`src/rtl/pes_demux.sv`:
```
`default_nettype none
// ============================================================================
// Module   : pes_demux
// Purpose  : Byte-wise MPEG-1/MPEG-2 program-stream parser. Detects PES
//            packets, strips their headers and steers payload bytes to one of
//            NUM_CH channel FIFOs by masked stream_id match. Everything else
//            (pack/system headers, PES headers, unmatched packets) is written
//            to the misc FIFO.
// Revision : 1.0 - initial release
// ============================================================================
module pes_demux #(
  parameter int NUM_CH   = 2,
  parameter int MPEG2_EN = 1,
  parameter int MISC_EN  = 1
) (
  input  logic                clk,
  input  logic                rst,
  input  logic                clk_en,
  input  logic [7:0]          stream_in,
  input  logic                stream_empty,
  input  logic                stream_end_in,
  output logic                stream_rd,
  input  logic [8*NUM_CH-1:0] ch_id,
  input  logic [8*NUM_CH-1:0] ch_mask,
  input  logic [NUM_CH-1:0]   ch_afull,
  input  logic                misc_afull,
  output logic [7:0]          stream_out,
  output logic [NUM_CH-1:0]   ch_wr,
  output logic                misc_wr,
  output logic                stream_end_out,
  output logic                hdr_err
);

  localparam int                CH_W     = (NUM_CH > 1) ? $clog2(NUM_CH) : 1;
  localparam logic [NUM_CH-1:0] CH_ONE   = NUM_CH'(1);
  localparam logic              MISC_ON  = (MISC_EN != 0);
  localparam logic              MPEG2_ON = (MPEG2_EN != 0);

  typedef enum logic [3:0] {
    S_SYNC    = 4'd0,
    S_LEN_HI  = 4'd1,
    S_LEN_LO  = 4'd2,
    S_HDR1    = 4'd3,
    S_STD     = 4'd4,
    S_H2F     = 4'd5,
    S_H2LEN   = 4'd6,
    S_TS      = 4'd7,
    S_SKIP    = 4'd8,
    S_PAYLOAD = 4'd9
  } state_t;

  state_t            state;
  logic              held;       // a byte from the input FIFO is on stream_in
  logic [23:0]       sr;         // start-code shift register (SYNC only)
  logic [15:0]       cnt;        // bytes remaining in the current PES packet
  logic [7:0]        len_hi;     // upper length byte, waiting for the lower
  logic [7:0]        sub_cnt;    // timestamp / header-skip byte counter
  logic              ch_valid;   // current packet is routed to a channel
  logic [CH_W-1:0]   ch_sel;     // channel latched at packet start

  logic              stall;
  logic              adv;
  logic              take;
  logic              hit;
  logic [CH_W-1:0]   hit_idx;
  logic              pkt_start;
  logic              last;
  logic              in_hdr;
  logic              hdr1_ok;
  logic              err;
  logic              to_ch;

  // Input handshake: a held byte is consumed whenever no downstream FIFO is near full
  always_comb begin
    stall     = (|ch_afull) | (misc_afull & MISC_ON);
    adv       = held & ~stall;
    stream_rd = clk_en & (~held | adv);
    take      = clk_en & adv;
  end

  // Lowest-numbered channel whose masked stream_id equals the current byte
  always_comb begin
    hit     = 1'b0;
    hit_idx = '0;
    for (int k = NUM_CH - 1; k >= 0; k--) begin
      if (((stream_in ^ ch_id[8*k +: 8]) & ch_mask[8*k +: 8]) == 8'h00) begin
        hit     = 1'b1;
        hit_idx = CH_W'(k);
      end
    end
  end

  // Per-byte classification of the byte currently on stream_in
  always_comb begin
    pkt_start = (state == S_SYNC) && (sr == 24'h000001) && (stream_in >= 8'hBD);
    last      = (cnt == 16'd1);
    in_hdr    = (state == S_HDR1) || (state == S_STD) || (state == S_H2F) ||
                (state == S_H2LEN) || (state == S_TS) || (state == S_SKIP);
    hdr1_ok   = (stream_in == 8'hFF) ||
                (stream_in[7:6] == 2'b01) ||
                ((stream_in[7:6] == 2'b10) && MPEG2_ON) ||
                (stream_in[7:4] == 4'b0010) ||
                (stream_in[7:4] == 4'b0011) ||
                (stream_in == 8'h0F);
    // Running out of packet inside the header is as malformed as a bad marker byte
    err       = in_hdr && (last || ((state == S_HDR1) && !hdr1_ok));
    to_ch     = (state == S_PAYLOAD) && ch_valid;
  end

  // Held-byte flag, output byte register and write/error strobes
  always_ff @(posedge clk) begin
    if (rst) begin
      held           <= 1'b0;
      stream_out     <= 8'h00;
      ch_wr          <= '0;
      misc_wr        <= 1'b0;
      hdr_err        <= 1'b0;
      stream_end_out <= 1'b0;
    end else begin
      ch_wr   <= '0;
      misc_wr <= 1'b0;
      hdr_err <= 1'b0;
      if (clk_en) begin
        held           <= (held & ~adv) | (stream_rd & ~stream_empty);
        stream_end_out <= stream_end_in & stream_empty & ~held;
      end
      if (take) begin
        stream_out <= stream_in;
        hdr_err    <= err;
        if (to_ch) begin
          ch_wr <= CH_ONE << ch_sel;
        end else begin
          misc_wr <= MISC_ON;
        end
      end
    end
  end

  // Packet parser: advances one step per consumed byte
  always_ff @(posedge clk) begin
    if (rst) begin
      state    <= S_SYNC;
      sr       <= 24'hFFFFFF;
      cnt      <= 16'd0;
      len_hi   <= 8'h00;
      sub_cnt  <= 8'h00;
      ch_valid <= 1'b0;
      ch_sel   <= '0;
    end else if (take) begin
      case (state)
        S_SYNC: begin
          sr <= {sr[15:0], stream_in};
          if (pkt_start) begin
            // Clear the start code so the stream_id byte can never re-trigger
            sr       <= 24'hFFFFFF;
            state    <= S_LEN_HI;
            ch_valid <= hit && (stream_in != 8'hBE) && (stream_in != 8'hBF);
            ch_sel   <= hit_idx;
          end
        end
        S_LEN_HI: begin
          len_hi <= stream_in;
          state  <= S_LEN_LO;
        end
        S_LEN_LO: begin
          cnt <= {len_hi, stream_in};
          if ({len_hi, stream_in} == 16'd0) begin
            state <= S_SYNC;
          end else if (ch_valid) begin
            state <= S_HDR1;
          end else begin
            state <= S_PAYLOAD;
          end
        end
        default: begin
          cnt <= cnt - 16'd1;
          if (err) begin
            state <= S_SYNC;
          end else begin
            case (state)
              S_HDR1: begin
                if (stream_in == 8'hFF) begin
                  state <= S_HDR1;
                end else if (stream_in[7:6] == 2'b01) begin
                  state <= S_STD;
                end else if (stream_in[7:6] == 2'b10) begin
                  state <= S_H2F;
                end else if (stream_in[7:4] == 4'b0010) begin
                  state   <= S_TS;
                  sub_cnt <= 8'd4;
                end else if (stream_in[7:4] == 4'b0011) begin
                  state   <= S_TS;
                  sub_cnt <= 8'd9;
                end else begin
                  state <= S_PAYLOAD;
                end
              end
              S_STD:   state <= S_HDR1;
              S_H2F:   state <= S_H2LEN;
              S_H2LEN: begin
                sub_cnt <= stream_in;
                state   <= (stream_in == 8'h00) ? S_PAYLOAD : S_SKIP;
              end
              S_TS, S_SKIP: begin
                sub_cnt <= sub_cnt - 8'd1;
                if (sub_cnt == 8'd1) begin
                  state <= S_PAYLOAD;
                end
              end
              S_PAYLOAD: begin
                if (last) begin
                  state <= S_SYNC;
                end
              end
              default: state <= S_SYNC;
            endcase
          end
        end
      endcase
    end
  end

endmodule
`default_nettype wire

```
`config.mk`:
```
export PLATFORM = asap7
export DESIGN_NAME = pes_demux
export DESIGN_NICKNAME = d
export VERILOG_FILES = /design/src/rtl/pes_demux.sv
export SDC_FILE = /design/constraint.sdc
export NUM_CORES = 1
export LEC_CHECK = 0
export CAP_MARGIN = 20
export CORE_MARGIN = 1.2
export CORE_UTILIZATION = 63
export CORNER = TC
export DETAILED_ROUTE_END_ITERATION = 8
export DONT_BUFFER_PORTS = 1
export GPL_TIMING_DRIVEN = 0
export PLACE_DENSITY = 0.81
export SLEW_MARGIN = 15
export SYNTH_ARGS = -nofsm -noshare
export SYNTH_HDL_FRONTEND = slang
export SYNTH_SLANG_ARGS = --single-unit
```
`constraint.sdc`:
```
# times in ps, capacitances in fF
create_clock -name clk -period 350 [get_ports clk]
set_input_delay 0 -clock clk [delete_from_list [all_inputs] [get_ports clk]]
set_output_delay 0 -clock clk [all_outputs]
set_load 1 [all_outputs]
```
==> impl_metrics.toml, run 1 <==
[sta]
slew_headroom_pct = 78.3
totalNegativeSetupSlack_ps = 0
max_freq_mhz = 2950
fin_worst_skew_ps = 6.66
finalCritPeriodShare_pct = 97.0
unrepaired_setup_endpoints_after_global_routing = "false"
setup-violations-final = 0
final.hold.worst_slack_ps = 6.24
period_minus_slack_ps = 339
maxSlewViolCount = 0
timing_worst_slew_pin_value_ps = 69.4
setup_ws_ps = 10.6
timing.final.hold_violations = 0

[grt]
m2_usage_pct = 23.3
grt_usage_pct = 11.0
grt-busiest-layer = "M2"
grt_pass1_vias = 4781
grt_use_m3_pct = 22.7
grt_remaining_overflow = 0
grt_start_max_net_pins = 13
grt_first_pass_wirelength_um = 2310
grt.m4_usage_pct = 4.44

[synth]
share_of_synthesized_area_occupied_by_flip_flops_and_latches_pct = 34.0
yosys.area.top_type = "DFFHQNx1"
synth-seq-cells = 76
most_frequent_cell_after_synthesis = "DFFHQNx1"
syn-cell-area_um2 = 65.2
area_share_of_the_largest_cell_type_after_synthesis_pct = 34.0
synth.lib_cells_used.distinct = 39
async_reset_ff_share_pct = 0
synthCells = 520
yosys-top-cells-area = "DFFHQNx1 34%, NAND2x1 7.5%, AO21x1 5.5%"
syn_avg_cell_area_um2 = 0.125
yosys_warnings = 1
yosys_most_used_dff = "DFFHQNx1"
synth_fp_nets = 568
post_synth_most_frequent_cells = "76 x DFFHQNx1, 56 x NAND2x1, 46 x INVx1"

[floorplanning]
pin_count = 62
fp-row-count = 37
die_area_um2 = 158
die_w_um = 12.6
floorplan.initialDensity_pct = 64.7
core-area_um2 = 101
die_height_um = 12.6

[critical_path]
critical_path.endpoint_type = "flop"
crit_arrival_ps = 397
worst-path-max-fanout = 10
startpoint_type = "flop"
startpoint = "state[1]$_SDFFE_PP0P_"
cp_data_required_time_ps = 407
crit_slowest_cell = "DFFHQNx1"
reg2reg_from = "state[1]$_SDFFE_PP0P_"
crit_path_cell_trace = "BUFx4f -> AND2x2 -> AND2x2 -> AND3x1 -> AND4x2 -> NOR2x2 -> BUFx6f -> OA211x2 -> INVx2"
crit_path_max_incr_delay_ps = 59
critPathMostFrequentCell = "AND2x2"
crit_type = "reg -> reg"

[power]
switching_power_total_mw = 0.114
p_leak_nw = 75.2
intPower_mw = 0.328
swShare_pct = 25.8
pwr-share-clk_pct = 31.4
proportion_of_power_drawn_by_flip_flops_and_latches_pct = 58.0
pwr-share-comb_pct = 10.6
ir_worst_vdd_mv = 3.14
power_density_nw_per_um2 = 6040

[drt]
drtPass1Iterations = 4
initial_detailed_routing_violation_count = 127
drt-total-wl_um = 1470
antenna_left = 0
drcViolationCount = 0
route.vias.total = 5155
viasPerCell = 7.71
wire_per_inst_um = 2.20

[flow_run]
drv.max_cap_violation_count = 0

[placement]
place.detailed.hpwl_um = 998
io_buffers = 0
dp_slack_ps = 12.4
routabilityCongestion = 0.591

[cells_and_area]
utilization_pct = 72.5
antenna_cells_inserted = 0
flow.area_growth_from_synthesis_pct = 12.2
drive_gt1_share_pct = 38.5
layout.nets = 640

[cts]
cts-buffers-inserted = 9
worstSkewPairLatency_ps = 68
cts-root-to-sink-buffers = 2
clock_sink_count = 76
clk_root_buffer_cell = "BUFx2"
level_count_of_the_clock_h_tree = 3
clock_tree_from_tritoncts = "done"
clk_transition_reported_paths_ps = 39

[worst_hold_path]
min_path_type = "in -> reg"
hold_start = "ch_mask[0]"

[run_status]
result_of_the_run = "finished, final reports clean"
==> timing repair <==
action | 4_1_cts | 5_1_grt
resized for setup | 0 | 1
setup buffers | 0 | 5
endpoints found under the hold margin | 76 | 6
hold buffers | 51 | 5
setup endpoints to repair | 0 | 20
==> per-layer routing <==
metal | up-vias | wire length [um]
M1 | 1985 | -
M2 | 2729 | 510
M3 | 397 | 745
M4 | 44 | 175
M5 | 0 | 40
M6 | 0 | 0
M7 | - | 0
==> kinds of logic after synthesis <==
logic type	share of synthesized area (%)
AOI/OAI and AO/OA	25.0
xor gates and xnor gates	5.41
and+or+nand+nor	26.8
buffers and inverters	8.83
DFF	34.0
==> path summary, 6_finish.rpt <==
check	endpoint	slack, ps	cells after the start
worst max register to register	sr[4]$_SDFFE_PP1P_	11	9
worst min-delay path	ch_valid$_SDFFE_PP0P_	6	5
worst max-delay path	sr[4]$_SDFFE_PP1P_	11	9
worst min register to register	ch_wr[0]$_SDFF_PP0_	63	1
==> metrics by stage <==
stage,power [mW],cell area [um2],std cells
final,0.442,73.2,669
after global routing,0.452,73.2,669
after CTS,0.440,72.4,659
after detailed placement,0.303,67.4,594
after global placement,0.303,67.4,594
after floorplan,0.299,65.2,520
==> final cells by class <==
class,count,area (um2)
fill,481,27.7
timing repair buffer,61,4.52
buffer,38,3.51
inverter,50,2.25
multi-input combinational,356,37.3
sequential,76,22.2
tap,74,2.16
clock inverter,3,0.262
clock buffer,11,0.977
==> power groups by stage <==
stage | Clock (mW) | Combinational (mW) | Sequential, mW
final | 0.139 | 0.0468 | 0.256
after global routing | 0.147 | 0.0485 | 0.256
after CTS | 0.139 | 0.0448 | 0.256
after detailed placement | 0 | 0.0353 | 0.268
after global placement | 0 | 0.0351 | 0.268
after floorplan | 0 | 0.0308 | 0.268
==> critical path: cells and delay by family (launching register included) <==
kind                   cells  cell delay, ps
AO/OA/AOI/OAI              1              39
AND/OR/NAND/NOR            5             167
flip-flops                 1              59
buffers and inverters      3              60
==> layout by cell type (no fill, tap or decap), types with 3 or more instances in the layout <==
master / count
BUFx2: 88
DFFHQNx1: 75
NAND2x1: 56
INVx1: 46
AO21x1: 41
AND3x1: 39
OA211x2: 30
AND4x1: 20
OA21x2: 19
XOR2x2: 18
NOR2x1: 17
AND2x2: 16
OR3x1: 14
AO32x1: 10
AOI21x1: 10
AO22x1: 10
AO221x1: 9
BUFx3: 8
BUFx4f: 7
BUFx6f: 6
AND3x2: 6
OR4x1: 5
OR2x2: 4
AND5x1: 4
XNOR2x2: 4
AO221x2: 4
OAI21x1: 4
INVx2: 4
OA22x2: 3
==> flip-flops by register name, indices dropped and copies added, names as in the netlist, 2 cells and up <==
register	count
ch_wr	2
state	4
len_hi	8
stream_out	8
sub_cnt	8
sr	24
cnt	16
Note: power is estimated with default switching activity, not from simulation.
==> run 2, diff against run 1 <==
Settings changed: CORE_UTILIZATION 63 to 57, PLACE_DENSITY 0.81 to 0.78.
Clock period 350 ps to 294 ps, I/O delays scaled along.
==> run 2 against run 1 <==
  * The run now ends with setup timing unresolved
  * Sequential share of layout area fell by 2.0 points
  * Die area rose by 8.5%
  * Highest routed layer unchanged
  * Largest power group unchanged
  * Clock skew fell by 2.0 ps
  * Combinational power rose by 24%
  * Register-to-register slack got worse by 23 ps
  * Global-route usage barely moved
  * Worst setup slack got worse by 23 ps
  * Largest cell class unchanged
  * Wire length rose by 4.5%
  * Sequential power rose by 20%
  * Maximum frequency rose by 11%
==> impl_metrics.toml, run 2 (synthesis gave the netlist of run 1 again) <==
[grt]
grt_first_pass_wirelength_um = 2390
grt_remaining_overflow = 0
grt-busiest-layer = "M2"
grt.m4_usage_pct = 4.13
grt_usage_pct = 11.0
grt_use_m3_pct = 22.1
m2_usage_pct = 24.6
grt_start_max_net_pins = 14
grt_pass1_vias = 4787

[critical_path]
startpoint_type = "flop"
critical_path.endpoint_type = "flop"
worst-path-max-fanout = 8
count_of_cells_along_the_worst_register_to_register_path = 8
reg2reg_from = "cnt[12]$_SDFFE_PP0P_"
crit_arrival_ps = 359
crit-reg2reg-capture = "state[2]$_SDFFE_PP0P_"
reg2reg_slack_ps = -12
crit_type = "reg -> reg"
cp_data_required_time_ps = 347

[cells_and_area]
top_register_by_number_of_flip_flops = "sr"
num-fill-cells = 524
antenna_cells_inserted = 0
instances_no_fill = 694
layout.nets = 659
final_cell_mix = "74 x DFFHQNx1, 58 x BUFx2, 48 x NAND2x1"
cell_area_after_layout_um2 = 78.5
drive_gt1_share_pct = 44.0
flow.area_growth_from_synthesis_pct = 20.3
multiInputGateArea_um2 = 38.4
layout_top_registers = "sr (24), cnt (16)"
largest_register_ff_count = 24
final_common_cell = "DFFHQNx1"
area.sequential_um2 = 22.2

[sta]
period_minus_slack_ps = 306
slew_headroom_pct = 76.8
timing.final.hold_violations = 0
totalNegativeSetupSlack_ps = -71.1
setup-violations-final = 13
timing_worst_slew_pin_value_ps = 74.2
finalCritPeriodShare_pct = 104
setup_ws_ps = -12.0
max_freq_mhz = 3270
fin_worst_skew_ps = 4.71
maxSlewViolCount = 0
unrepaired_setup_endpoints_after_global_routing = "true"

[run_status]
violated_checks = "setup timing"
result_of_the_run = "finished, violations left"

[cts]
clk_root_buffer_cell = "BUFx4"
clock_tree_from_tritoncts = "done"
cts-buffers-inserted = 9
worstSkewPairLatency_ps = 66
clock_sink_count = 76
cts-root-to-sink-buffers = 2
clk_transition_reported_paths_ps = 26
level_count_of_the_clock_h_tree = 3

[placement]
io_buffers = 0
dp.cells = 598
place.detailed.hpwl_um = 993
placedInstanceArea_um2 = 67.8
routabilityCongestion = 0.583

[drt]
wire_per_inst_um = 2.21
antenna_left = 0
wirelength_m2_um = 552
drt-total-wl_um = 1540
route.vias.total = 5277
routed-wl-m3_um = 754
viasPerCell = 7.60
drcViolationCount = 0
m4_length_um = 191
drtPass1Iterations = 4
initial_detailed_routing_violation_count = 125

[worst_hold_path]
worst_hold_path.num_cells = 5
min_path_type = "in -> reg"
hold_ep = "cnt[9]$_SDFFE_PP0P_"
hold_start = "rst"

[floorplanning]
fp-row-count = 39
die_area_um2 = 172
floorplan.initialDensity_pct = 58.2
pin_count = 62
die_height_um = 13.1
die_w_um = 13.1
core-area_um2 = 112

[power]
pwr-share-comb_pct = 9.4
pwr-share-clk_pct = 41.0
p_leak_nw = 87.6
power_density_nw_per_um2 = 7850
switching_power_total_mw = 0.145
intPower_mw = 0.471
ir_worst_vdd_mv = 4.47
swShare_pct = 23.5
proportion_of_power_drawn_by_flip_flops_and_latches_pct = 49.6

[flow_run]
drv.max_cap_violation_count = 0
==> run 2: power groups by stage <==
stage | Sequential [mW] | Combinational (mW) | Clock [mW]
after floorplan | 0.319 | 0.0366 | 0
after global placement | 0.319 | 0.0419 | 0
after detailed placement | 0.319 | 0.0421 | 0
after CTS | 0.306 | 0.0543 | 0.253
after global routing | 0.306 | 0.0597 | 0.263
final | 0.306 | 0.0579 | 0.252
==> run 2: metrics by stage <==
stage                     total power [mW]  util, %  hold WS [ps]  worst slack, ps
after floorplan                      0.356        -          10.4            -18.9
final                                0.616     70.1          1.80            -12.0
after global placement               0.361     60.5          11.8            -38.2
after global routing                 0.628     70.1         0.633            -16.6
after detailed placement             0.361     60.5          11.9            -40.5
after CTS                            0.613     68.2         0.732            -9.27
==> run 2: worst max path at each step <==
stage / from / to / slack, ps / cells past startpoint
2_1_floorplan: held$_SDFFE_PP0P_ / sr[3]$_SDFFE_PP1P_ / -19 / 9
3_3_place_gp: state[2]$_SDFFE_PP0P_ / sr[17]$_SDFFE_PP1P_ / -38 / 8
3_5_place_dp: held$_SDFFE_PP0P_ / sr[17]$_SDFFE_PP1P_ / -41 / 9
4_1_cts: cnt[12]$_SDFFE_PP0P_ / state[2]$_SDFFE_PP0P_ / -9 / 8
5_1_grt: cnt[12]$_SDFFE_PP0P_ / state[2]$_SDFFE_PP0P_ / -17 / 8
6_report: cnt[12]$_SDFFE_PP0P_ / state[2]$_SDFFE_PP0P_ / -12 / 8
==> run 2: routing by layer <==
layer,vias to the layer above,part of all wire [%]
M6,0,0
M2,2813,36
M7,-,0
M4,34,12
M3,405,49
M1,2025,-
M5,0,2.5
==> run 2: repair_timing <==
| action | in CTS | in global routing |
|---|---|---|
| setup endpoints to repair | 45 | 51 |
| setup buffers | 29 | 11 |
| gates resized for setup | 23 | 27 |
| endpoints found under the hold margin | 72 | 2 |
| hold buffers | 39 | 1 |
| pin swaps | 20 | 20 |
| gates cloned | 1 | 1 |
==> run 2: final cells by class <==
type | instances | share of cell area, %
plain buffers | 36 | 4.94
clock buffers | 13 | 2.47
clock inverters | 3 | 0.353
inverters | 50 | 2.92
multi-input cells | 356 | 48.9
flip-flops and latches | 76 | 28.3
well taps | 78 | 2.90
repair buffers | 82 | 9.21
==> run 2: worst max-delay path, stage by stage, from the launching register on <==
cell and delay (ps):
DFFHQNx1 72, AND4x1 42, AND4x1 34, NAND2x1 17, AND2x2 27, AO221x1 33, BUFx6f 23, OR3x1 31
AOI21x1 12
==> run 3, diff against run 2 <==
Settings changed: CORE_UTILIZATION 57 to 45, PLACE_DENSITY 0.78 to 0.7.
==> run 3 against run 2 <==
  * The flow still finishes with violations (setup timing)
  * Wire length is 4.7% higher
  * Non-clock buffer count is 14 higher
  * Global-route usage is 1.8 points lower
  * Clock power is 3% lower
  * Critical path depth stayed put
  * Cell count is 3.5% higher
  * Maximum frequency is 0.67% higher
  * Final area is 2.0% higher
  * Die area is 22% higher
  * Via count is 1.2% higher
  * Combinational power is 1% lower
  * Clock skew is 0.44 ps higher
  * Highest routed layer unchanged
==> impl_metrics.toml, run 3 (synthesis gave the netlist of run 1 again) <==
[drt]
drcViolationCount = 0
wire_per_inst_um = 2.24
drtPass1Iterations = 4
routed-wl-m3_um = 773
viasPerCell = 7.44
antenna_left = 0
wirelength_m2_um = 608
m4_length_um = 191
drt-total-wl_um = 1610
initial_detailed_routing_violation_count = 100
highest_layer = "M5"
route.vias.total = 5339

[cells_and_area]
largest_register_ff_count = 24
layout.nets = 673
drive_gt1_share_pct = 45.6
antenna_cells_inserted = 0
instances_no_fill = 718
top_register_by_number_of_flip_flops = "sr"
layout_top_registers = "sr (24), cnt (16)"
cell_area_after_layout_um2 = 80.0
final_cell_mix = "74 x DFFHQNx1, 59 x BUFx2, 48 x NAND2x1"
final_common_cell = "DFFHQNx1"
flow.area_growth_from_synthesis_pct = 22.6
utilization_pct = 56.2

[sta]
totalNegativeSetupSlack_ps = -140
period_minus_slack_ps = 304
unrepaired_setup_endpoints_after_global_routing = "true"
setup-violations-final = 30
fin_worst_skew_ps = 5.14
maxSlewViolCount = 0
timing_worst_slew_pin_value_ps = 65.5
setup_ws_ps = -9.96
max_freq_mhz = 3290
finalCritPeriodShare_pct = 103
final.hold.worst_slack_ps = 1.55
timing.final.hold_violations = 0
slew_headroom_pct = 79.5

[flow_run]
drv.max_cap_violation_count = 0

[run_status]
result_of_the_run = "finished, violations left"
violated_checks = "setup timing"

[grt]
grt_first_pass_wirelength_um = 2450
grt_pass1_vias = 4763
grt_usage_pct = 9.22
grt_remaining_overflow = 0
grt_start_max_net_pins = 16

[floorplanning]
fp-row-count = 44
core-area_um2 = 142
die_w_um = 14.4
die_area_um2 = 209
floorplan.initialDensity_pct = 45.8
die_height_um = 14.4
pin_count = 62

[placement]
dp.cells = 608
place.detailed.hpwl_um = 1050
routabilityCongestion = 0.549
io_buffers = 0
placedInstanceArea_um2 = 68.1

[critical_path]
worst-path-max-fanout = 8
crit_arrival_ps = 357
count_of_cells_along_the_worst_register_to_register_path = 8
crit_type = "reg -> reg"
reg2reg_slack_ps = -10
critical_path.endpoint_type = "flop"
cp_data_required_time_ps = 347
startpoint_type = "flop"

[cts]
cts-buffers-inserted = 9
clock_sink_count = 76
cts-root-to-sink-buffers = 2
clock_tree_from_tritoncts = "done"
clk_transition_reported_paths_ps = 28
clk_root_buffer_cell = "BUFx4"
worstSkewPairLatency_ps = 68
level_count_of_the_clock_h_tree = 3

[power]
ir_worst_vdd_mv = 2.77
p_leak_nw = 90.2
power_density_nw_per_um2 = 7600

[worst_hold_path]
worst_hold_path.num_cells = 5
min_path_type = "in -> reg"
[run 3: changes by cell type in the layout (fill, tap and decap cells not counted), sizes merged]
cell	delta
BUF	+12
CKINVDC	+1
INV	+1
[run 3: power breakdown]
group	internal, mW	switching [mW]	leakage, nW
clock	0.116	0.129	2.86
combinational	0.0302	0.0268	70.8
sequential	0.305	0.000783	16.6
total	0.451	0.157	90.2
[run 3: layout make-up]
cell class / instances / area (um2)
Timing Repair Buffer: 97 / 8.35
Fill cell: 696 / 62.4
Inverter: 50 / 2.29
Multi-Input combinational cell: 356 / 38.4
Clock buffer: 11 / 1.56
Sequential cell: 76 / 22.2
Clock inverter: 5 / 0.802
Buffer: 35 / 3.82
Tap cell: 88 / 2.57
[run 3: timing repair]
action,in CTS,in global routing
setup endpoints to repair,46,63
gates cloned,3,1
hold endpoints to repair,76,0
pin swaps,12,32
setup buffers,30,21
gates resized for setup,24,28
hold buffers,42,0
[run 3: worst max-delay path, cell delays in order, from the launching register on]
cell      delay (ps)
DFFHQNx1          73
AND3x4            37
AND4x1            34
NAND2x1           16
AND2x2            25
AO221x1           34
BUFx6f            23
OR3x1             33
AOI21x1           13
[run 3: through the flow]
step / power (mW) / worst slack, ps
floorplan: 0.356 / -18.9
global placement: 0.361 / -38.7
detailed placement: 0.362 / -42.3
CTS: 0.606 / -15.6
global route: 0.621 / -14.4
finish: 0.608 / -9.96
[run 3: path summary, 6_finish.rpt]
check	from	to
max	cnt[3]$_SDFFE_PP0P_	state[2]$_SDFFE_PP0P_
min	stream_in[4]	cnt[4]$_SDFFE_PP0P_
max reg2reg	cnt[3]$_SDFFE_PP0P_	state[2]$_SDFFE_PP0P_
min reg2reg	ch_sel$_SDFFE_PP0P_	ch_wr[0]$_SDFF_PP0_
[run 3: routing by layer]
layer  vias up  GRT usage [%]
M2        2867           20.5
M4          37           3.49
M1        2053              -
M7           -              0
M5           0           2.59
M6           0              0
M3         382           18.3
